This design was run with modified .lib files in place of the original ASAP7 PDK's. Gate delays, capacitances and power were changed (see the excerpt below), so these are not the results of the original ASAP7. The PDK's .lef, .gds and wire RC files are unchanged.

$ cat src/rtl/cc_gate_logic_pkg.sv
// Shared opcode encodings and occupancy states for the registered bitwise logic unit.
package cc_gate_logic_pkg;

    localparam int OP_WIDTH = 3;

    typedef logic [OP_WIDTH-1:0] op_t;

    localparam op_t OP_NOR    = 3'd0;
    localparam op_t OP_AND    = 3'd1;
    localparam op_t OP_OR     = 3'd2;
    localparam op_t OP_NAND   = 3'd3;
    localparam op_t OP_XOR    = 3'd4;
    localparam op_t OP_XNOR   = 3'd5;
    localparam op_t OP_NOT_A  = 3'd6;
    localparam op_t OP_PASS_A = 3'd7;

    // Number of valid entries held between the output and skid registers.
    typedef enum logic [1:0] {
        OCC_EMPTY = 2'd0,
        OCC_ONE   = 2'd1,
        OCC_TWO   = 2'd2
    } occ_t;

endpackage

$ cat src/rtl/cc_gate_logic_core.sv
// Bitwise logic function selected by a 3-bit opcode, plus an all-zero flag.
// Latency: combinational, no state.
// Backpressure: none; the caller decides when the result is captured.
import cc_gate_logic_pkg::*;

module cc_gate_logic_core #(
    parameter int DATA_WIDTH = 8
) (
    input  logic [DATA_WIDTH-1:0] a,
    input  logic [DATA_WIDTH-1:0] b,
    input  op_t                   op,
    output logic [DATA_WIDTH-1:0] z,
    output logic                  zero
);

    always_comb begin
        z = '0;
        case (op)
            OP_NOR:    z = ~(a | b);
            OP_AND:    z = a & b;
            OP_OR:     z = a | b;
            OP_NAND:   z = ~(a & b);
            OP_XOR:    z = a ^ b;
            OP_XNOR:   z = ~(a ^ b);
            OP_NOT_A:  z = ~a;
            OP_PASS_A: z = a;
            default:   z = '0;
        endcase
    end

    assign zero = (z == '0);

endmodule

$ cat src/rtl/cc_gate_logic_pipe.sv
// Registered bitwise logic unit with valid/ready on both sides and a drain counter.
// Latency: 1 cycle from accept to valid result.
// Backpressure: 2-entry skid (OUT + SKID); ready is registered and drops only when both entries are full.
import cc_gate_logic_pkg::*;

module cc_gate_logic_pipe #(
    parameter int DATA_WIDTH = 8,
    parameter int CNT_WIDTH  = 16
) (
    input  logic                  CC_GateLOGIC_CLOCK_50,
    input  logic                  CC_GateLOGIC_RESET_InLow,
    input  logic [DATA_WIDTH-1:0] CC_GateLOGIC_a_In,
    input  logic [DATA_WIDTH-1:0] CC_GateLOGIC_b_In,
    input  logic [OP_WIDTH-1:0]   CC_GateLOGIC_op_In,
    input  logic                  CC_GateLOGIC_valid_In,
    output logic                  CC_GateLOGIC_ready_Out,
    output logic [DATA_WIDTH-1:0] CC_GateLOGIC_z_Out,
    output logic                  CC_GateLOGIC_zero_Out,
    output logic                  CC_GateLOGIC_valid_Out,
    input  logic                  CC_GateLOGIC_ready_In,
    output logic [CNT_WIDTH-1:0]  CC_GateLOGIC_count_Out
);

    typedef struct packed {
        logic [DATA_WIDTH-1:0] z;
        logic                  zero;
    } entry_t;

    occ_t                 occState;
    occ_t                 occNext;
    entry_t               outEntry;
    entry_t               skidEntry;
    entry_t               newEntry;
    logic                 readyReg;
    logic [CNT_WIDTH-1:0] drainCount;

    logic outVld;
    logic skidVld;
    logic accept;
    logic drain;
    logic loadOut;
    logic loadOutFromSkid;
    logic loadSkid;

    cc_gate_logic_core #(
        .DATA_WIDTH(DATA_WIDTH)
    ) uCore (
        .a    (CC_GateLOGIC_a_In),
        .b    (CC_GateLOGIC_b_In),
        .op   (CC_GateLOGIC_op_In),
        .z    (newEntry.z),
        .zero (newEntry.zero)
    );

    assign outVld  = (occState != OCC_EMPTY);
    assign skidVld = (occState == OCC_TWO);
    assign accept  = CC_GateLOGIC_valid_In & readyReg;
    assign drain   = outVld & CC_GateLOGIC_ready_In;

    // readyReg is low in TWO, so an accept can never coincide with a full skid.
    always_comb begin
        occNext         = occState;
        loadOut         = 1'b0;
        loadOutFromSkid = 1'b0;
        loadSkid        = 1'b0;
        case (occState)
            OCC_EMPTY: begin
                if (accept) begin
                    occNext = OCC_ONE;
                    loadOut = 1'b1;
                end
            end
            OCC_ONE: begin
                if (accept && drain) begin
                    loadOut = 1'b1;
                end else if (accept) begin
                    occNext  = OCC_TWO;
                    loadSkid = 1'b1;
                end else if (drain) begin
                    occNext = OCC_EMPTY;
                end
            end
            OCC_TWO: begin
                if (drain) begin
                    occNext         = OCC_ONE;
                    loadOutFromSkid = 1'b1;
                end
            end
            default: occNext = OCC_EMPTY;
        endcase
    end

    always_ff @(posedge CC_GateLOGIC_CLOCK_50) begin
        if (!CC_GateLOGIC_RESET_InLow) begin
            occState   <= OCC_EMPTY;
            outEntry   <= '0;
            skidEntry  <= '0;
            readyReg   <= 1'b0;
            drainCount <= '0;
        end else begin
            occState <= occNext;
            readyReg <= (occNext != OCC_TWO);
            if (loadOut) begin
                outEntry <= newEntry;
            end else if (loadOutFromSkid) begin
                outEntry <= skidEntry;
            end
            if (loadSkid) begin
                skidEntry <= newEntry;
            end
            if (drain) begin
                drainCount <= drainCount + CNT_WIDTH'(1);
            end
        end
    end

    assign CC_GateLOGIC_ready_Out = readyReg;
    assign CC_GateLOGIC_valid_Out = outVld;
    assign CC_GateLOGIC_z_Out     = outEntry.z;
    assign CC_GateLOGIC_zero_Out  = outEntry.zero;
    assign CC_GateLOGIC_count_Out = drainCount;

    // skidVld documents the skid occupancy; ready mirrors its complement outside reset.
    logic unusedSkidVld;
    assign unusedSkidVld = skidVld;

endmodule
$ cat config.mk
export PLATFORM = asap7
export DESIGN_NAME = cc_gate_logic_pipe
export DESIGN_NICKNAME = d
export VERILOG_FILES = /design/src/rtl/cc_gate_logic_pkg.sv /design/src/rtl/cc_gate_logic_core.sv /design/src/rtl/cc_gate_logic_pipe.sv
export SDC_FILE = /design/constraint.sdc
export NUM_CORES = 1
export LEC_CHECK = 0
export BC_NLDM_LIB_FILES = /design/modified/asap7sc7p5t_AO_RVT_FF_nldm_211120.lib /design/modified/asap7sc7p5t_INVBUF_RVT_FF_nldm_220122.lib /design/modified/asap7sc7p5t_OA_RVT_FF_nldm_211120.lib /design/modified/asap7sc7p5t_SIMPLE_RVT_FF_nldm_211120.lib /design/modified/asap7sc7p5t_SEQ_RVT_FF_nldm_220123.lib
export BUFFER_PORTS_ARGS = -buffer_cell BUFx2_ASAP7_75t_R
export CORE_MARGIN = 1
export CORE_UTILIZATION = 60
export CORNER = BC
export CTS_CLUSTER_SIZE = 30
export DETAILED_ROUTE_END_ITERATION = 12
export PLACE_DENSITY_LB_ADDON = 0.3
export SETUP_SLACK_MARGIN = 20.0
export SLEW_MARGIN = 0
export SYNTH_ARGS = -nofsm -noshare
export SYNTH_HDL_FRONTEND = slang
export SYNTH_SLANG_ARGS = --single-unit
export TNS_END_PERCENT = 50
$ cat constraint.sdc
# times in ps, capacitances in fF
create_clock -name CC_GateLOGIC_CLOCK_50 -period 320 [get_ports CC_GateLOGIC_CLOCK_50]
set_input_delay 16 -clock CC_GateLOGIC_CLOCK_50 [delete_from_list [all_inputs] [get_ports CC_GateLOGIC_CLOCK_50]]
set_output_delay 16 -clock CC_GateLOGIC_CLOCK_50 [all_outputs]
set_load 3 [all_outputs]
$ cat asap7_excerpts/config.mk
# Some lines of asap7/config.mk
# The design's config.mk overrides what is set with ?=.
export DONT_USE_CELLS          = *x1p*_ASAP7* *xp*_ASAP7*
export DONT_USE_CELLS          += SDF* ICG*
export IO_PLACER_H             ?= M4
export IO_PLACER_V             ?= M5
export MIN_ROUTING_LAYER       ?= M2
export MIN_CLK_ROUTING_LAYER   ?= M4
export MAX_ROUTING_LAYER       ?= M7
$ cat asap7_excerpts/tech.lef
# Some lines of asap7/lef/asap7_tech_1x_201209.lef
LAYER M1
  TYPE ROUTING ;
  DIRECTION VERTICAL ;
  PITCH 0.036 ;
  WIDTH 0.018 ;
END M1
LAYER M2
  TYPE ROUTING ;
  DIRECTION HORIZONTAL ;
  WIDTH 0.018 ;
  PITCH 0.045 0.036 ;
END M2
LAYER M3
  TYPE ROUTING ;
  DIRECTION VERTICAL ;
  PITCH 0.036 ;
  WIDTH 0.018 ;
END M3
LAYER M4
  TYPE ROUTING ;
  DIRECTION HORIZONTAL ;
  PITCH 0.048 ;
  WIDTH 0.024 ;
END M4
LAYER M5
  TYPE ROUTING ;
  DIRECTION VERTICAL ;
  PITCH 0.048 ;
  WIDTH 0.024 ;
END M5
LAYER M6
  TYPE ROUTING ;
  DIRECTION HORIZONTAL ;
  PITCH 0.064 ;
  WIDTH 0.032 ;
END M6
LAYER M7
  TYPE ROUTING ;
  DIRECTION VERTICAL ;
  PITCH 0.064 ;
  WIDTH 0.032 ;
  TYPE ROUTING ;
  DIRECTION VERTICAL ;
END M7
# Some lines of asap7/lef/asap7sc7p5t_28_R_1x_220121a.lef
SITE asap7sc7p5t
  CLASS CORE ;
  SIZE 0.054 BY 0.270 ;
END asap7sc7p5t
$ cat asap7_excerpts/setRC.tcl
# Some lines of asap7/setRC.tcl
# Resistance in kohm and capacitance in fF, per um of wire. Final timing uses extracted values instead.
set_layer_rc -layer M2 -resistance 4.62311E-02 -capacitance 1.84542E-01
set_layer_rc -layer M3 -resistance 3.63251E-02 -capacitance 1.53955E-01
set_layer_rc -layer M4 -resistance 2.03083E-02 -capacitance 1.89434E-01
set_layer_rc -layer M5 -resistance 1.93005E-02 -capacitance 1.71593E-01
set_layer_rc -layer M6 -resistance 1.18619E-02 -capacitance 1.76146E-01
set_layer_rc -layer M7 -resistance 1.25311E-02 -capacitance 1.47030E-01
set_wire_rc -signal -resistance 3.23151E-02 -capacitance 1.73323E-01
set_wire_rc -clock -resistance 5.13971E-02 -capacitance 1.44549E-01
$ cat asap7_excerpts/modified/cells.lib
/* modified .lib (not the original values) */
/* Excerpt of the modified library that the flow read. It holds, for a selection of cell families,
   the type with the most instances after synthesis of run 1. Some cells of the worst setup path
   after layout of run 1 are included. Delay tables are given for some arcs of that path, cut to the
   rows and columns near its slews and loads. Further tables are examples, with their first few
   index points only. Units and nominal conditions, the same in each file, are given once. Other
   cells, attributes and tables are omitted. */
/* /design/modified/asap7sc7p5t_AO_RVT_FF_nldm_211120.lib (modified) */
library (asap7sc7p5t_AO_RVT_FF_nldm_211120) {
  delay_model : table_lookup;
  capacitive_load_unit (1,ff);
  leakage_power_unit : "1pW";
  time_unit : "1ps";
  voltage_unit : "1V";
  nom_voltage : 0.77;
  lu_table_template (delay_template_7x7_x1) {
    variable_1 : input_net_transition;
    variable_2 : total_output_net_capacitance;
  }
  cell (AO21x1_ASAP7_75t_R) {
    area : 0.08748;
    leakage_power () {
      value : 124.663;
    }
    pin (Y) {
      direction : output;
      function : "(A1 * A2) + (B)";
      timing () {
        related_pin : "A1";
        timing_sense : positive_unate;
        timing_type : combinational;
        cell_rise (delay_template_7x7_x1) {
          index_1 ("5, 10, 20");
          index_2 ("0.72, 1.44");
          values ( \
            "10.4597, 12.3893", \
            "11.2044, 13.1372", \
            "12.4375, 14.4056" \
          );
        }
      }
    }
    pin (A1) {
      direction : input;
      capacitance : 0.626208;
    }
    pin (A2) {
      direction : input;
      capacitance : 0.640515;
    }
    pin (B) {
      direction : input;
      capacitance : 0.640808;
    }
  }
}
/* /design/modified/asap7sc7p5t_INVBUF_RVT_FF_nldm_220122.lib (modified) */
library (asap7sc7p5t_INVBUF_RVT_FF_nldm_211120) {
  lu_table_template (delay_template_7x7_x1) {
    variable_1 : input_net_transition;
    variable_2 : total_output_net_capacitance;
  }
  cell (BUFx2_ASAP7_75t_R) {
    area : 0.0729;
    leakage_power () {
      value : 131.338;
    }
    pin (Y) {
      direction : output;
      function : "A";
      timing () {
        related_pin : "A";
        timing_sense : positive_unate;
        timing_type : combinational;
        cell_rise (delay_template_7x7_x1) {
          index_1 ("5, 10, 20");
          index_2 ("1.44, 2.88, 5.76");
          values ( \
            "10.5231, 12.4196, 15.7825", \
            "11.7875, 13.6792, 17.0441", \
            "14.0283, 15.9082, 19.2646" \
          );
        }
      }
    }
    pin (A) {
      direction : input;
      capacitance : 0.623205;
    }
  }
  cell (INVx1_ASAP7_75t_R) {
    area : 0.04374;
    leakage_power () {
      value : 69.4725;
    }
    pin (Y) {
      direction : output;
      function : "!A";
      timing () {
        related_pin : "A";
        timing_sense : negative_unate;
        timing_type : combinational;
        cell_rise (delay_template_7x7_x1) {
          index_1 ("5, 10, 20");
          index_2 ("0.72, 1.44");
          values ( \
            "4.01549, 5.54232", \
            "5.15819, 6.84248", \
            "6.77535, 9.01259" \
          );
        }
      }
    }
    pin (A) {
      direction : input;
      capacitance : 0.683716;
    }
  }
}
/* /design/modified/asap7sc7p5t_OA_RVT_FF_nldm_211120.lib (modified) */
library (asap7sc7p5t_OA_RVT_FF_nldm_211120) {
  lu_table_template (delay_template_7x7_x1) {
    variable_1 : input_net_transition;
    variable_2 : total_output_net_capacitance;
  }
  power_lut_template (power_template_7x7_x1) {
    variable_1 : input_transition_time;
    variable_2 : total_output_net_capacitance;
  }
  cell (OA211x2_ASAP7_75t_R) {
    area : 0.11664;
    leakage_power () {
      value : 139.535;
    }
    pin (Y) {
      direction : output;
      function : "(A1 * B * C) + (A2 * B * C)";
      internal_power () {
        related_pin : "C";
        when : "(!A1 * A2 * B)";
        rise_power (power_template_7x7_x1) {
          index_1 ("5, 10, 20");
          index_2 ("1.44, 2.88");
          values ( \
            "0.203172, 0.208483", \
            "0.201288, 0.206419", \
            "0.198949, 0.203284" \
          );
        }
      }
    }
    pin (A1) {
      direction : input;
      capacitance : 0.530343;
    }
    pin (A2) {
      direction : input;
      capacitance : 0.559011;
    }
    pin (B) {
      direction : input;
      capacitance : 0.428277;
    }
    pin (C) {
      direction : input;
      capacitance : 0.438316;
    }
  }
  cell (OAI21x1_ASAP7_75t_R) {
    area : 0.11664;
    pin (Y) {
      direction : output;
      function : "(!A1 * !A2) + (!B)";
      timing () {
        related_pin : "A2";
        timing_sense : negative_unate;
        timing_type : combinational;
        cell_rise (delay_template_7x7_x1) {
          index_1 ("10, 20");
          index_2 ("0.72, 1.44");
          values ( \
            "5.63004, 6.84896", \
            "6.79827, 8.19059" \
          );
        }
      }
    }
    pin (A1) {
      direction : input;
      capacitance : 1.21443;
    }
    pin (A2) {
      direction : input;
      capacitance : 1.05734;
    }
    pin (B) {
      direction : input;
      capacitance : 1.35131;
    }
  }
}
/* /design/modified/asap7sc7p5t_SIMPLE_RVT_FF_nldm_211120.lib (modified) */
library (asap7sc7p5t_SIMPLE_RVT_FF_nldm_250407) {
  lu_table_template (delay_template_7x7) {
    variable_1 : input_net_transition;
    variable_2 : total_output_net_capacitance;
  }
  power_lut_template (power_template_7x7) {
    variable_1 : input_transition_time;
    variable_2 : total_output_net_capacitance;
  }
  cell (AND2x4_ASAP7_75t_R) {
    area : 0.1458;
    pin (Y) {
      direction : output;
      function : "(A * B)";
      timing () {
        related_pin : "A";
        timing_sense : positive_unate;
        timing_type : combinational;
        cell_fall (delay_template_7x7) {
          index_1 ("10, 20");
          index_2 ("2.88, 5.76");
          values ( \
            "14.6928, 16.7458", \
            "17.7318, 19.7832" \
          );
        }
      }
    }
    pin (A) {
      direction : input;
      capacitance : 1.06059;
    }
    pin (B) {
      direction : input;
      capacitance : 1.02206;
    }
  }
  cell (AND3x1_ASAP7_75t_R) {
    area : 0.08748;
    cell_leakage_power : 95.4338;
    leakage_power () {
      value : 95.4338;
    }
    pin (Y) {
      direction : output;
      function : "(A * B * C)";
    }
    pin (A) {
      direction : input;
      capacitance : 0.614123;
    }
    pin (B) {
      direction : input;
      capacitance : 0.5757;
    }
    pin (C) {
      direction : input;
      capacitance : 0.606692;
    }
  }
  cell (NAND2x1_ASAP7_75t_R) {
    area : 0.08748;
    cell_leakage_power : 106.613;
    leakage_power () {
      value : 106.613;
    }
    pin (Y) {
      direction : output;
      function : "(!A) + (!B)";
      timing () {
        related_pin : "A";
        timing_sense : negative_unate;
        timing_type : combinational;
        cell_rise (delay_template_7x7) {
          index_1 ("5, 10");
          index_2 ("0.72, 1.44, 2.88");
          values ( \
            "5.11826, 6.43975, 9.00854", \
            "6.20003, 7.52941, 10.1157" \
          );
        }
      }
      internal_power () {
        related_pin : "B";
        rise_power (power_template_7x7) {
          index_1 ("5, 10, 20");
          index_2 ("0.72, 1.44, 2.88");
          values ( \
            "0.222733, 0.243519, 0.262538", \
            "0.203146, 0.22118, 0.242156", \
            "0.196221, 0.20701, 0.221484" \
          );
        }
      }
    }
    pin (A) {
      direction : input;
      capacitance : 1.18688;
    }
    pin (B) {
      direction : input;
      capacitance : 1.1886;
    }
  }
  cell (NOR2x1_ASAP7_75t_R) {
    area : 0.08748;
    cell_leakage_power : 69.7268;
    leakage_power () {
      value : 69.7268;
    }
    pin (Y) {
      direction : output;
      function : "(!A * !B)";
      timing () {
        related_pin : "A";
        timing_sense : negative_unate;
        timing_type : combinational;
        cell_rise (delay_template_7x7) {
          index_1 ("5, 10, 20");
          index_2 ("0.72, 1.44");
          values ( \
            "6.24663, 7.9858", \
            "7.36866, 9.16334", \
            "8.8142, 10.9539" \
          );
        }
      }
    }
    pin (A) {
      direction : input;
      capacitance : 1.3618;
    }
    pin (B) {
      direction : input;
      capacitance : 1.38024;
    }
  }
  cell (OR3x1_ASAP7_75t_R) {
    area : 0.08748;
    cell_leakage_power : 154.35;
    leakage_power () {
      value : 154.35;
    }
    pin (Y) {
      direction : output;
      function : "(A) + (B) + (C)";
    }
    pin (A) {
      direction : input;
      capacitance : 0.594862;
    }
    pin (B) {
      direction : input;
      capacitance : 0.558;
    }
    pin (C) {
      direction : input;
      capacitance : 0.588104;
    }
  }
  cell (OR4x1_ASAP7_75t_R) {
    area : 0.10206;
    pin (Y) {
      direction : output;
      function : "(A) + (B) + (C) + (D)";
      timing () {
        related_pin : "D";
        timing_sense : positive_unate;
        timing_type : combinational;
        cell_fall (delay_template_7x7) {
          index_1 ("5, 10, 20");
          index_2 ("2.88, 5.76");
          values ( \
            "21.1597, 26.2308", \
            "21.664, 26.7347", \
            "22.6329, 27.6943" \
          );
        }
      }
    }
    pin (A) {
      direction : input;
      capacitance : 0.597806;
    }
    pin (B) {
      direction : input;
      capacitance : 0.558417;
    }
    pin (C) {
      direction : input;
      capacitance : 0.557224;
    }
    pin (D) {
      direction : input;
      capacitance : 0.573703;
    }
  }
  cell (XNOR2x2_ASAP7_75t_R) {
    area : 0.16038;
    cell_leakage_power : 304.099;
    leakage_power () {
      value : 304.099;
    }
    pin (Y) {
      direction : output;
      function : "(A * B) + (!A * !B)";
      timing () {
        related_pin : "A";
        timing_sense : non_unate;
        timing_type : combinational;
        cell_rise (delay_template_7x7) {
          index_1 ("5, 10, 20");
          index_2 ("1.44, 2.88, 5.76");
          values ( \
            "16.3809, 18.1721, 21.3881", \
            "17.2937, 19.0892, 22.3019", \
            "18.8912, 20.6844, 23.9054" \
          );
        }
      }
    }
    pin (A) {
      direction : input;
      capacitance : 0.941549;
    }
    pin (B) {
      direction : input;
      capacitance : 0.882476;
    }
  }
}
/* /design/modified/asap7sc7p5t_SEQ_RVT_FF_nldm_220123.lib (modified) */
library (asap7sc7p5t_SEQ_RVT_FF_nldm_220123) {
  lu_table_template (delay_template_7x7) {
    variable_1 : input_net_transition;
    variable_2 : total_output_net_capacitance;
  }
  power_lut_template (passive_power_template_7x1) {
    variable_1 : input_transition_time;
  }
  cell (DFFHQNx1_ASAP7_75t_R) {
    area : 0.2916;
    leakage_power () {
      value : 239.61;
    }
    pin (QN) {
      direction : output;
      function : "IQN";
      timing () {
        related_pin : "CLK";
        timing_sense : non_unate;
        timing_type : rising_edge;
        cell_fall (delay_template_7x7) {
          index_1 ("10, 20, 40");
          index_2 ("2.88, 5.76");
          values ( \
            "27.1499, 32.731", \
            "28.8571, 34.4401", \
            "31.3266, 36.9095" \
          );
        }
      }
    }
    pin (CLK) {
      direction : input;
      capacitance : 0.595091;
      internal_power () {
        when : "(!D * !QN)";
        fall_power (passive_power_template_7x1) {
          index_1 ("5, 10, 20");
          values ( \
            "0.861327, 0.854374, 0.848186" \
          );
        }
      }
    }
    pin (D) {
      direction : input;
      capacitance : 0.708339;
    }
    ff (IQN,IQNN) {
      clocked_on : "CLK";
      next_state : "!D";
    }
  }
}
The following results are with the modified .lib, not the original.
## The excerpt's cells in the synthesized netlist of run 1

Instances and area:

| cell | number | total area (µm²) |
|---|---|---|
| INVx1 | 45 | 1.968 |
| DFFHQNx1 | 37 | 10.789 |
| NAND2x1 | 35 | 3.062 |
| OA211x2 | 24 | 2.799 |
| OR3x1 | 20 | 1.750 |
| BUFx2 | 19 | 1.385 |
| AND3x1 | 18 | 1.575 |
| AO21x1 | 17 | 1.487 |
| NOR2x1 | 10 | 0.875 |
| XNOR2x2 | 6 | 0.962 |
| OAI21x1 | 3 | 0.350 |
| OR4x1 | 3 | 0.306 |
| AND2x4 | 1 | 0.146 |
| types not in the excerpt (22) | 81 | 10.104 |
| total | 319 | 37.558 |

## Slew, load and delay along the final worst setup path of run 1

Extracted parasitics: loads include the wires, and delays are computed at the effective capacitance, not at the whole load.

- Path type: register to register
- Clock arrival at the launching flip-flop: 30.7 ps

Arcs:

| cell | pins | transitions | wire delay to the input (ps) | slew at the input (ps) | load capacitance (fF) | arc delay (ps) |
|---|---|---|---|---|---|---|
| DFFHQNx1 | CLK to QN | rise to fall | 0.0 | 20.8 | 3.25 | 29.6 |
| AND2x4 | A to Y | fall to fall | 0.2 | 17.1 | 2.04 | 16.2 |
| OR5x1 | D to Y | fall to fall | 0.2 | 5.8 | 5.35 | 29.6 |
| OR5x1 | D to Y | fall to fall | 0.7 | 23.4 | 2.87 | 26.9 |
| OR4x1 | D to Y | fall to fall | 0.5 | 15.0 | 4.12 | 24.1 |
| OAI21x1 | A2 to Y | fall to rise | 0.4 | 18.1 | 0.64 | 6.4 |
| AND3x2 | B to Y | rise to rise | 0.0 | 7.6 | 0.95 | 18.4 |

- Arrival time: 184.0 ps
- Data required time: 346.5 ps
- Slack: 162.5 ps

The following results are with the modified .lib, not the original.
==> impl_results.md, run 1 <==
- Post-DRT Antenna Nets: 0
- Worst Reg-to-Reg Cells: 6
- Netlist Area Pre-Place: 37.56 µm²
- Vias in the first global route: 2398
- Critical Path Max Stage Delay: 30 ps
- Worst hold stages: 3
- PD cells: 9359 nW/µm²
- Asr flop ratio synth: 0
- Main synth FF type: DFFHQNx1
- Routed length per instance: 1.450 µm
- F_max: between 6000 and 7000 MHz
- Setup TNS: 0 ps
- Min-Delay Endpoint: CC_GateLOGIC_count_Out[0]$_SDFFE_PN0P_
- CP Cell Sequence: AND2x4 > OR5x1 > OR5x1 > OR4x1 > OAI21x1 > AND3x2
- Routed wl M3: about 270 µm
- Area growth from synthesis to layout: 8.308%
- Synthesized instance count: 319
- First-pass GRT wire length: approximately 990 µm
- Leakage Power: slightly below 40 nW
- Core Footprint: just over 60 µm²
- Final slew viol count: 0
- PostCTS Resize Cnt: 0
- Area of the multi-input gates: 22.06 µm²
- # rows: 29
- Flops & latches, synth: 37
- Yosys top cell area share: 0.2873
- Layout cell share with drive strength beyond 1: 0.3410
- Crit Path Class: register to register
- Clock root buffer: BUFx2
- Via count: 2675
- Wl on M2: roughly 240 µm
- Worst EP required: between 300 and 400 ps
- Cell mode on critical path: OR5x1
- Final setup vio count: 0
- IO Pins: 50
- Die X: 9.911 µm
- Worst Path Max Fanout: 7
- RSZ-0062 raised after global routing: no
- Max-cap violation count: 0
- H-tree lvl count: 2
- Slowest CP cell: OR5x1
- Final hold slack: 10.72 ps
- GRT busiest layer: M2
- M2 track demand over resource: 0.1691
- Sink Count: 37
- Post-synthesis average cell area: ~0.12 µm²
- Drt pass-1 iters: 4
- Register area: 10.79 µm²
- Hold path start: CC_GateLOGIC_ready_In
- Residual DRC count: 0
- Max-slew headroom: 0.6531
- Critical path launch point type: register
- Syn_nets: roughly 340
- CTS Buf Count: 5
- M3 Usage GRT: 0.1378
- Final core occ: 0.6590
- Die ar.: a little under 100 µm²
- Vias per cell: around 6.6
- Maximum vdd drop: between 2000 and 2500 µV
- Placer Congestion: 0.5250
- FF-to-FF End: CC_GateLOGIC_count_Out[15]$_SDFFE_PN0P_
- CTS Hold Bufs: 0
- Clock skew: approximately 2.4 ps
- Total wire length: 586 µm
- TritonCTS clock tree: done
- Initial Util: 0.6084
- Register area share after synthesis: 0.2873
- Unique cell type count in the Yosys netlist: 35
- Min Tclk post-route: 157.5 ps
- Crit path DAT: 184 ps
- GR Util All Layers: 0.07353
- Die Y: 9.911 µm
- Dominant cells by area after synthesis: DFFHQNx1 (29%), NAND2x1 (8.2%), OA211x2 (7.5%)
- Nets@finish: 370
- Routed wl M4: 60 µm
- Transition time of the tightest slew-check pin: 111.0 ps
- Synth area leader: DFFHQNx1
- Grt M4 use: 0.02854
- RR Startpoint: occState[1]$_SDFF_PN0_
- Total grt overflow: 0
- Yosys warns: 1
- Largest net degree at the start of global routing: 39
- Post-CTS Repair Setup Buffers: 0
- Tot Pwr: around 0.38 mW
- R2R setup slack: 163 ps
- Clock slew at reported path FFs: 21 ps
- Iteration-0 DRC Markers: 40
- Status: complete, no violations
- CP Capture Type: register
- Ant diodes: 0
- Fill cells: about 350
- Worst Hold Class: primary input to register
- Clock tree buffer depth: 2
- Post-DP HPWL: 442.5 µm
- Tcrit/Tclk final: 0.4922
- Clk Latency, worst-skew pair: roughly 31 ps
- Final Hold Fails: 0
- I/O Buffers: 49
## report_power, final
group	leakage (nW)	total (mW)	internal, mW	switching, mW
Clock	0.433	0.0832	0.0230	0.0602
Sequential	9.66	0.213	0.211	0.00201
Combinational	29.7	0.0846	0.0356	0.0491
## cell families after synthesis
group                     after synthesis  share of synthesized area
xor gates and xnor gates               11                    0.04891
AOI/OAI and AO/OA                      87                     0.2752
and+or+nand+nor                       109                     0.2632
DFF                                    37                     0.2873
buffers and inverters                  75                     0.1254
## layout make-up
type,instances,area share
tap,58,0.04158
clock buffer,5,0.008961
sequential,37,0.2652
clock inverter,1,0.001792
inverter,47,0.05233
multi-input combinational,207,0.5423
timing repair buffer,49,0.08781
## Yosys cell counts (3+ instances only)
cell type,n
OR5x1,3
OAI22x1,7
OR2x2,8
OA211x2,24
OR3x1,20
AOI211x1,7
AND2x2,6
OR4x1,3
AOI21x1,7
NOR2x1,10
XNOR2x2,6
BUFx2,19
BUFx3,3
INVx1,45
NAND2x1,35
AO21x1,17
XNOR2x1,5
OAI21x1,3
DFFHQNx1,37
OA21x2,11
BUFx6f,3
AO32x1,7
AND3x1,18
## state kept, by name, summed over array words and instances (netlist names)
register                cells
CC_GateLOGIC_count_Out     16
CC_GateLOGIC_ready_Out      1
CC_GateLOGIC_z_Out          8
CC_GateLOGIC_zero_Out       1
occState                    2
skidEntry                   9
## worst max-delay path, delay by kind of cell, from the launching register on
| family | cells | cell delay (ps) |
|---|---|---|
| flip-flops | 1 | 30 |
| AO/OA/AOI/OAI | 1 | 6 |
| AND/OR/NAND/NOR | 5 | 115 |
## metal layers
layer,vias up,share of wire
M7,-,0
M5,0,0.032
M2,1387,0.40
M6,0,0
M4,23,0.10
M1,1135,-
M3,130,0.46
## how the worst max path moves through the flow
stage,start,endpoint,slack [ps],cells past startpoint
final,occState[1]$_SDFF_PN0_,CC_GateLOGIC_count_Out[15]$_SDFFE_PN0P_,163,6
after global routing,CC_GateLOGIC_op_In[2],CC_GateLOGIC_zero_Out$_SDFFE_PN0P_,159,7
after CTS,occState[1]$_SDFF_PN0_,CC_GateLOGIC_count_Out[15]$_SDFFE_PN0P_,163,6
after detailed placement,CC_GateLOGIC_op_In[2],CC_GateLOGIC_zero_Out$_SDFFE_PN0P_,130,7
after global placement,CC_GateLOGIC_op_In[2],CC_GateLOGIC_zero_Out$_SDFFE_PN0P_,132,7
after floorplan,occState[1]$_SDFF_PN0_,CC_GateLOGIC_count_Out[15]$_SDFFE_PN0P_,165,7
## layout by cell type, fill, tap and decap left out
master,Yosys,routed
OA211x2,24,24
AND4x1,1,1
AND5x1,2,2
XNOR2x2,6,6
AO31x2,2,2
OR4x1,3,3
DFFHQNx1,37,37
NOR3x1,1,1
OR5x1,3,3
OR3x1,20,20
INVx1,45,45
AO32x2,1,1
OAI22x1,7,7
AO21x2,1,1
NOR2x1,10,10
AND3x2,1,1
XNOR2x1,5,5
OA21x2,11,11
AO32x1,7,7
AND3x1,18,18
INVx3,1,2
OAI21x1,3,3
AO21x1,17,17
AOI21x1,7,7
OR2x2,8,8
BUFx2,19,54
NAND2x1,35,35
AND2x4,1,1
AND2x2,6,6
INVx4,1,1
AOI211x1,7,7
## per-stage QoR
stage | std cells | setup WS [ps] | instance area, µm²
6_report | 404 | 162.5 | 40.68
5_1_grt | 404 | 158.7 | 40.68
4_1_cts | 404 | 163.3 | 40.68
3_5_place_dp | 398 | 130.2 | 40.24
3_3_place_gp | 398 | 132.1 | 40.24
2_1_floorplan | 319 | 164.8 | 37.56
(Power assumes the default switching activity.)
==> inputs of run 2 (changes only) <==
ABC_AREA = 1   (was not set)
CORE_UTILIZATION = 53   (was 60)
clock period = 140 ps   (was 320 ps; I/O delays follow)
The following results are with the modified .lib, not the original.
==> run 2 against run 1 <==
  * Die area is 24% higher
  * Combinational power grew to 3.6 times the previous value
  * Global-route usage is 0.36 points higher
  * Setup slack worse by 150 ps
  * Critical path type unchanged
  * Sequential power is 130% higher
  * Clock power grew to 2.7 times the previous value
  * Highest routed layer unchanged
==> impl_results.md, run 2 <==
- Nets@finish: 501 (+35%)
- Synthesized instance count: 407 (+28%)
- Wl on M2: 287 µm (+22%)
- Pint: 0.6626 mW (+150%)
- Via count: 3294 (+23%)
- DR top layer: M5
- Final slew viol count: 0 (unchanged)
- R2R setup slack: 10 ps (-152 ps)
- Crit Path Class: register to register
- H-tree lvl count: 2 (unchanged)
- Die ar.: 121.8 µm² (+24%)
- RSZ-0062 raised after global routing: yes
- Area growth from synthesis to layout: 17.08%
- Leakage Power: 51.95 nW (+31%)
- I/O Buffers: 49 (unchanged)
- Final hold slack: 0.5127 ps (-10.20 ps)
- Ant diodes: 0 (unchanged)
- Clk Latency, worst-skew pair: 34 ps (+2 ps)
- Unique cell type count in the Yosys netlist: 27 (-23%)
- Yosys top cell area share: 0.2492 (-0.03802)
- CP Capture Type: register
- Critical path launch point type: register
- Drt pass-1 iters: 3 (-1)
- Post-DRT Antenna Nets: 0 (unchanged)
- Status: complete, no violations
- Sink Count: 37 (unchanged)
- Residual DRC count: 0 (unchanged)
- Layout cell share with drive strength beyond 1: 0.2756 (-0.06547)
- IO Pins: 50 (unchanged)
- TritonCTS clock tree: done
- Maximum vdd drop: 5823 µV (+160%)
- Transition time of the tightest slew-check pin: 80.60 ps (-30.42 ps)
- Max-slew headroom: 0.7481 (+0.09506)
- Routed wl M3: 369 µm (+37%)
- Sequential share of power: 0.481 (-0.078)
- Final setup vio count: 0 (unchanged)
- Post-DP HPWL: 618.7 µm (+40%)
- Total wire length: 746 µm (+27%)
- PD cells: 20080 nW/µm² (+110%)
- Setup TNS: 0 ps (unchanged)
- Clock skew: 3.505 ps (+1.079 ps)
- Synth cell count leaders: NAND2x1 (96), INVx1 (80), OAI21x1 (54)
- Synth area leader: DFFHQNx1
- F_max: 7703 MHz (+21%)
- Max reg flops: 16 (unchanged)
- Vias in the first global route: 3182 (+33%)
- Worst EP required: 169 ps (-178 ps)
- Clock slew at reported path FFs: 25 ps (+4 ps)
- Max-cap violation count: 0 (unchanged)
- Clock root buffer: BUFx2
- Flops & latches, synth: 37 (unchanged)
- Netlist Area Pre-Place: 43.29 µm² (+15%)
- Clock tree buffer depth: 2 (unchanged)
- Sw Pwr: 0.3549 mW (+220%)
- Worst Hold Class: primary input to register
- Total grt overflow: 0 (unchanged)
- CTS Buf Count: 5 (unchanged)
- Placer Congestion: 0.5392 (+2.7%)
- Crit path DAT: 159 ps (-25 ps)
- Vias per cell: 6.044 (-8.7%)
- Asr flop ratio synth: 0 (unchanged)
- Routed length per instance: 1.369 µm (-5.6%)
- Iteration-0 DRC Markers: 41 (+2.5%)
- Syn_nets: 430 (+26%)
- Register area share after synthesis: 0.2492 (-0.03802)
- Most frequent cells in the layout: NAND2x1 (96), INVx1 (78), BUFx2 (56), OAI21x1 (54), DFFHQNx1 (36)
- Clock power share: 0.221 (+0.003)
- Cell Count, Final, Fillers Out: 545 (+35%)
- GR Util All Layers: 0.07710 (+0.003562)
- Comb pwr share: 0.298 (+0.076)
- Final setup margin: 10.19 ps (-152.3 ps)
- First-pass GRT wire length: 1.289 mm (+31%)
- Routed wl M4: 66 µm (+10%)
- Final Hold Fails: 0 (unchanged)
- Place WS: 3.509 ps (-126.7 ps)
- Core Footprint: 79.87 µm² (+29%)
- Cell area after placement: 49.46 µm² (+23%)
- Tcrit/Tclk final: 0.9272 (+0.4350)
- Die Y: 11.04 µm (+11%)
- Main synth FF type: DFFHQNx1
- Post-synthesis average cell area: 0.1064 µm² (-9.7%)
- Final core occ: 0.6345 (-0.02441)
- # rows: 33 (+14%)
- Post-layout instance area: 50.68 µm² (+25%)
- Count leader, synth: NAND2x1
- Sw frac: 0.3488 (+0.05660)
- Commonest non-fill, non-tap cell in the layout: NAND2x1
- Yosys warns: 1 (unchanged)
- Largest net degree at the start of global routing: 21 (-46%)
- Die X: 11.04 µm (+11%)
- Placed Cells: 530 (+33%)
- Tot Pwr: 1.018 mW (+170%)
- Worst Path Max Fanout: 4 (-3)
- Min Tclk post-route: 129.8 ps (-27.68 ps)
- Initial Util: 0.5420 (-0.06642)
- Dominant cells by area after synthesis: DFFHQNx1 (25%), NAND2x1 (19%), OAI21x1 (15%)
## run 2: changes by cell type after synthesis, moves of 7 or more
cell      before  now
NAND2x1       35   96
OAI21x1        3   54
INVx1         45   80
OA211x2       24    5
OR3x1         20    5
NOR2x1        10   22
BUFx2         19    8
OA21x2        11    1
XOR2x2         0    9
AND3x1        18   10
AO32x1         7    0
AOI211x1       7    0
## run 2: layout make-up
cell class	instances	area, µm²
Fill cell	458	29.19
Multi-Input combinational cell	267	27.02
Sequential cell	37	10.80
Timing Repair Buffer	80	6.313
Inverter	87	4.010
Tap cell	66	1.925
Clock buffer	5	0.3645
Clock inverter	3	0.2479
## run 2: cells by family after synthesis
kind of cell,share of synthesized area
buf+inv,0.1266
flops,0.2492
compound gates,0.2550
simple gates,0.3358
xor+xnor,0.03334
## run 2: worst paths after layout
| path | startpoint | end | depth (start not counted) |
|---|---|---|---|
| setup / recovery | occState[0]$_SDFF_PN0_ | CC_GateLOGIC_count_Out[13]$_SDFFE_PN0P_ | 8 |
| hold / removal | CC_GateLOGIC_ready_In | CC_GateLOGIC_ready_Out$_SDFF_PN0_ | 4 |
| setup reg to reg | occState[0]$_SDFF_PN0_ | CC_GateLOGIC_count_Out[13]$_SDFFE_PN0P_ | 8 |
| hold reg to reg | CC_GateLOGIC_zero_Out$_SDFFE_PN0P_ | CC_GateLOGIC_zero_Out$_SDFFE_PN0P_ | 3 |
## run 2: per-layer routing
layer,vias to the layer above,track usage
M7,-,0
M3,133,0.1585
M5,0,0.02321
M1,1410,-
M2,1726,0.1686
M6,0,0
M4,25,0.02300
## run 2: timing repair
item	in CTS	in global routing
setup buffers	5	0
gates resized for setup	2	0
setup endpoints to repair	13	21
endpoints found under the hold margin	3	0
pin swaps	5	2
gates cloned	0	0
hold buffers	2	0
## run 2: power by group through the flow
| stage | sequential, mW | clock (mW) | combinational (mW) |
|---|---|---|---|
| 2_1_floorplan | 0.508 | 0 | 0.234 |
| 3_3_place_gp | 0.508 | 0 | 0.299 |
| 3_5_place_dp | 0.508 | 0 | 0.302 |
| 4_1_cts | 0.489 | 0.227 | 0.305 |
| 5_1_grt | 0.490 | 0.239 | 0.318 |
| 6_report | 0.489 | 0.225 | 0.303 |
## run 2: worst max-delay path: stages (launching register included)
cell and delay [ps]:
DFFHQNx2 33, NAND2x2 9, NAND2x2 5, OR4x2 19, OR4x2 22, OR3x2 19, OAI21x1 7, NAND2x1 6
INVx2 3
==> inputs of run 3 (changes only) <==
CORE_UTILIZATION = 60   (was 53)
CTS_CLUSTER_DIAMETER = 20   (was not set)
clock period = 154 ps   (was 140 ps; I/O delays follow)
The following results are with the modified .lib, not the original.
==> run 3 against run 2 <==
  * Combinational power fell by 15%
  * Via count down 2.9%
  * Critical path depth rose by 1
  * Setup slack gained 9.5 ps
  * Clock skew fell by 0.99 ps
  * Clock power down 14%
  * Die area is 9.6% lower
  * Count of clock-buffer cells in the layout is 3 higher
  * Worst hold slack improved by 1.4 ps
  * Maximum frequency is 3.4% lower
  * Sequential share of layout area grew 0.83 points
  * Critical endpoint unchanged
==> impl_results.md, run 3 (synthesized netlist as in run 2, its figures left out) <==
- I/O Buffers: 49 (unchanged)
- CP Capture Type: register
- Clock root buffer: BUFx2
- Routed length per instance: 1.425 µm (+4.1%)
- Vias per cell: 6.128 (+1.4%)
- RR Startpoint: occState[0]$_SDFF_PN0_
- Critical path launch point type: register
- Critical Path Max Stage Delay: 33 ps (about the same)
- Maximum vdd drop: 5636 µV (-3.2%)
- Slowest CP cell: DFFHQNx2
- F_max: 7445 MHz (-3.4%)
- First-pass GRT wire length: 1.281 mm (-0.62%)
- Place WS: 9.030 ps (+5.521 ps)
- Worst Path Max Fanout: 5 (+1)
- Fill cells: 419 (-8.5%)
- Tot Pwr: 0.8975 mW (-12%)
- Placer Congestion: 0.5597 (+3.8%)
- Post-layout instance area: 48.86 µm² (-3.6%)
- Final setup margin: 19.68 ps (+9.488 ps)
- Hold path start: CC_GateLOGIC_valid_In
- Via count: 3199 (-2.9%)
- Worst Reg-to-Reg Cells: 9 (+1)
- Core Footprint: 70.51 µm² (-12%)
- Vias in the first global route: 3106 (-2.4%)
- Largest net degree at the start of global routing: 21 (unchanged)
- R2R setup slack: 20 ps (+9 ps)
- Tcrit/Tclk final: 0.8722 (-0.05500)
- Final Hold Fails: 0 (unchanged)
- CTS Buf Count: 5 (unchanged)
- TritonCTS clock tree: done
- Post-DRT Antenna Nets: 0 (unchanged)
- FF-to-FF End: CC_GateLOGIC_count_Out[13]$_SDFFE_PN0P_
- Initial Util: 0.6139 (+0.07195)
- Status: complete, no violations
- RSZ-0062 raised after global routing: yes
- Min Tclk post-route: 134.3 ps (+4.512 ps)
- Sink Count: 37 (unchanged)
- Crit path DAT: 165 ps (+6 ps)
- Transition time of the tightest slew-check pin: 83.44 ps (+2.838 ps)
- Most frequent cells in the layout: NAND2x1 (96), INVx1 (80), BUFx2 (58), OAI21x1 (54), DFFHQNx1 (35)
- Worst Hold Class: primary input to register
- Nets@finish: 482 (-3.8%)
- Setup TNS: 0 ps (unchanged)
- Crit Path Class: register to register
- Die Y: 10.49 µm (-4.9%)
- Max reg flops: 16 (unchanged)
- Cell Count, Final, Fillers Out: 522 (-4.2%)
- Worst EP required: 185 ps (+16 ps)
- Register area: 10.82 µm² (+0.14%)
- Leakage Power: 48.67 nW (-6.3%)
- Drt pass-1 iters: 4 (+1)
- Commonest non-fill, non-tap cell in the layout: NAND2x1
- Max-slew headroom: 0.7393 (-0.008868)
- Ant diodes: 0 (unchanged)
- GR Util All Layers: 0.08592 (+0.008826)
- Worst hold stages: 5 (+1)
- CP Cell Sequence: NAND2x2 > NAND2x2 > OR4x2 > OR4x2 > OR3x2 > OAI21x1 > INVx2 > NAND2x1 > INVx2
- Min-Delay Endpoint: occState[0]$_SDFF_PN0_
- Clock skew: 2.519 ps (-0.9858 ps)
- Area growth from synthesis to layout: 12.87%
- H-tree lvl count: 2 (unchanged)
- Clock tree buffer depth: 2 (unchanged)
- Final setup vio count: 0 (unchanged)
- Clk Latency, worst-skew pair: 31 ps (-2 ps)
- Max-cap violation count: 0 (unchanged)
- Residual DRC count: 0 (unchanged)
- Area of the multi-input gates: 27.08 µm² (+0.22%)
- Total wire length: 744 µm (-0.27%)
- Die X: 10.49 µm (-4.9%)
- PD cells: 18370 nW/µm² (-8.5%)
- Iteration-0 DRC Markers: 53 (+29%)
- IO Pins: 50 (unchanged)
- Total grt overflow: 0 (unchanged)
- Clock slew at reported path FFs: 21 ps (-4 ps)
- # rows: 31 (-6.1%)
- Die ar.: 110.1 µm² (-9.6%)
- Layout cell share with drive strength beyond 1: 0.2457 (-0.02992)
- Cell area after placement: 48.03 µm² (-2.9%)
- Placed Cells: 512 (-3.4%)
- Post-DP HPWL: 624.9 µm (+1.0%)
- Final slew viol count: 0 (unchanged)
run 3: cell types whose count changed in the layout (fill, tap and decap cells not counted), moves of 2 or more:
cell / change
INVx4: -2
BUFx3: -17
INVx3: -2
INVx1: +2
BUFx2: +2
run 3: layer usage:
metal  vias to the layer above  global-route usage  routed length (µm)
M5                           0             0.02409                  20
M1                        1372                   -                   -
M3                         129              0.1795                 372
M7                           -                   0                   0
M4                          20             0.02241                  58
M2                        1678              0.1897                 293
M6                           0                   0                   0
run 3: how the worst max path moves through the flow:
stage                                 startpoint                                       to
after floorplan           occState[1]$_SDFF_PN0_  CC_GateLOGIC_count_Out[13]$_SDFFE_PN0P_
after global placement     CC_GateLOGIC_op_In[1]                skidEntry[0]$_SDFFE_PN0P_
after detailed placement   CC_GateLOGIC_op_In[1]                skidEntry[0]$_SDFFE_PN0P_
after CTS                 occState[0]$_SDFF_PN0_  CC_GateLOGIC_count_Out[13]$_SDFFE_PN0P_
after global routing      occState[0]$_SDFF_PN0_  CC_GateLOGIC_count_Out[13]$_SDFFE_PN0P_
final                     occState[0]$_SDFF_PN0_  CC_GateLOGIC_count_Out[13]$_SDFFE_PN0P_
run 3: area by class of cell:
cell class / instances / area share
clock buffers: 8 / 0.01194
well taps: 62 / 0.03700
flip-flops and latches: 37 / 0.2214
inverters: 87 / 0.08117
repair buffers: 61 / 0.09430
multi-input cells: 267 / 0.5542
run 3: where the power goes:
group          internal, mW  switching (mW)  total [mW]
Sequential            0.441         0.00463       0.445
Combinational        0.0900           0.168       0.258
Clock                0.0681           0.126       0.194
Total                 0.599           0.299       0.898
run 3: worst max-delay path: cells and delay by family (launching register included):
| family | cells | cell delay (ps) |
|---|---|---|
| AOI/OAI and AO/OA | 1 | 7 |
| and+or+nand+nor | 6 | 83 |
| buffers and inverters | 2 | 8 |
| DFF | 1 | 33 |
run 3: stage by stage:
stage | hold slack [ps] | util
4_1_cts | 1.835 | 0.6921
3_5_place_dp | 27.76 | 0.6811
6_report | 1.876 | 0.6929
3_3_place_gp | 27.78 | 0.6811
2_1_floorplan | 12.37 | -
5_1_grt | 2.591 | 0.6929
run 3: what timing repair did:
action / CTS / global route
gates resized for setup: 2 / 1
cloned: 0 / 0
hold buffers: 1 / 0
pin swaps: 1 / 0
setup endpoints to repair: 5 / 4
hold endpoints to repair: 2 / 0
setup buffers: 1 / 0
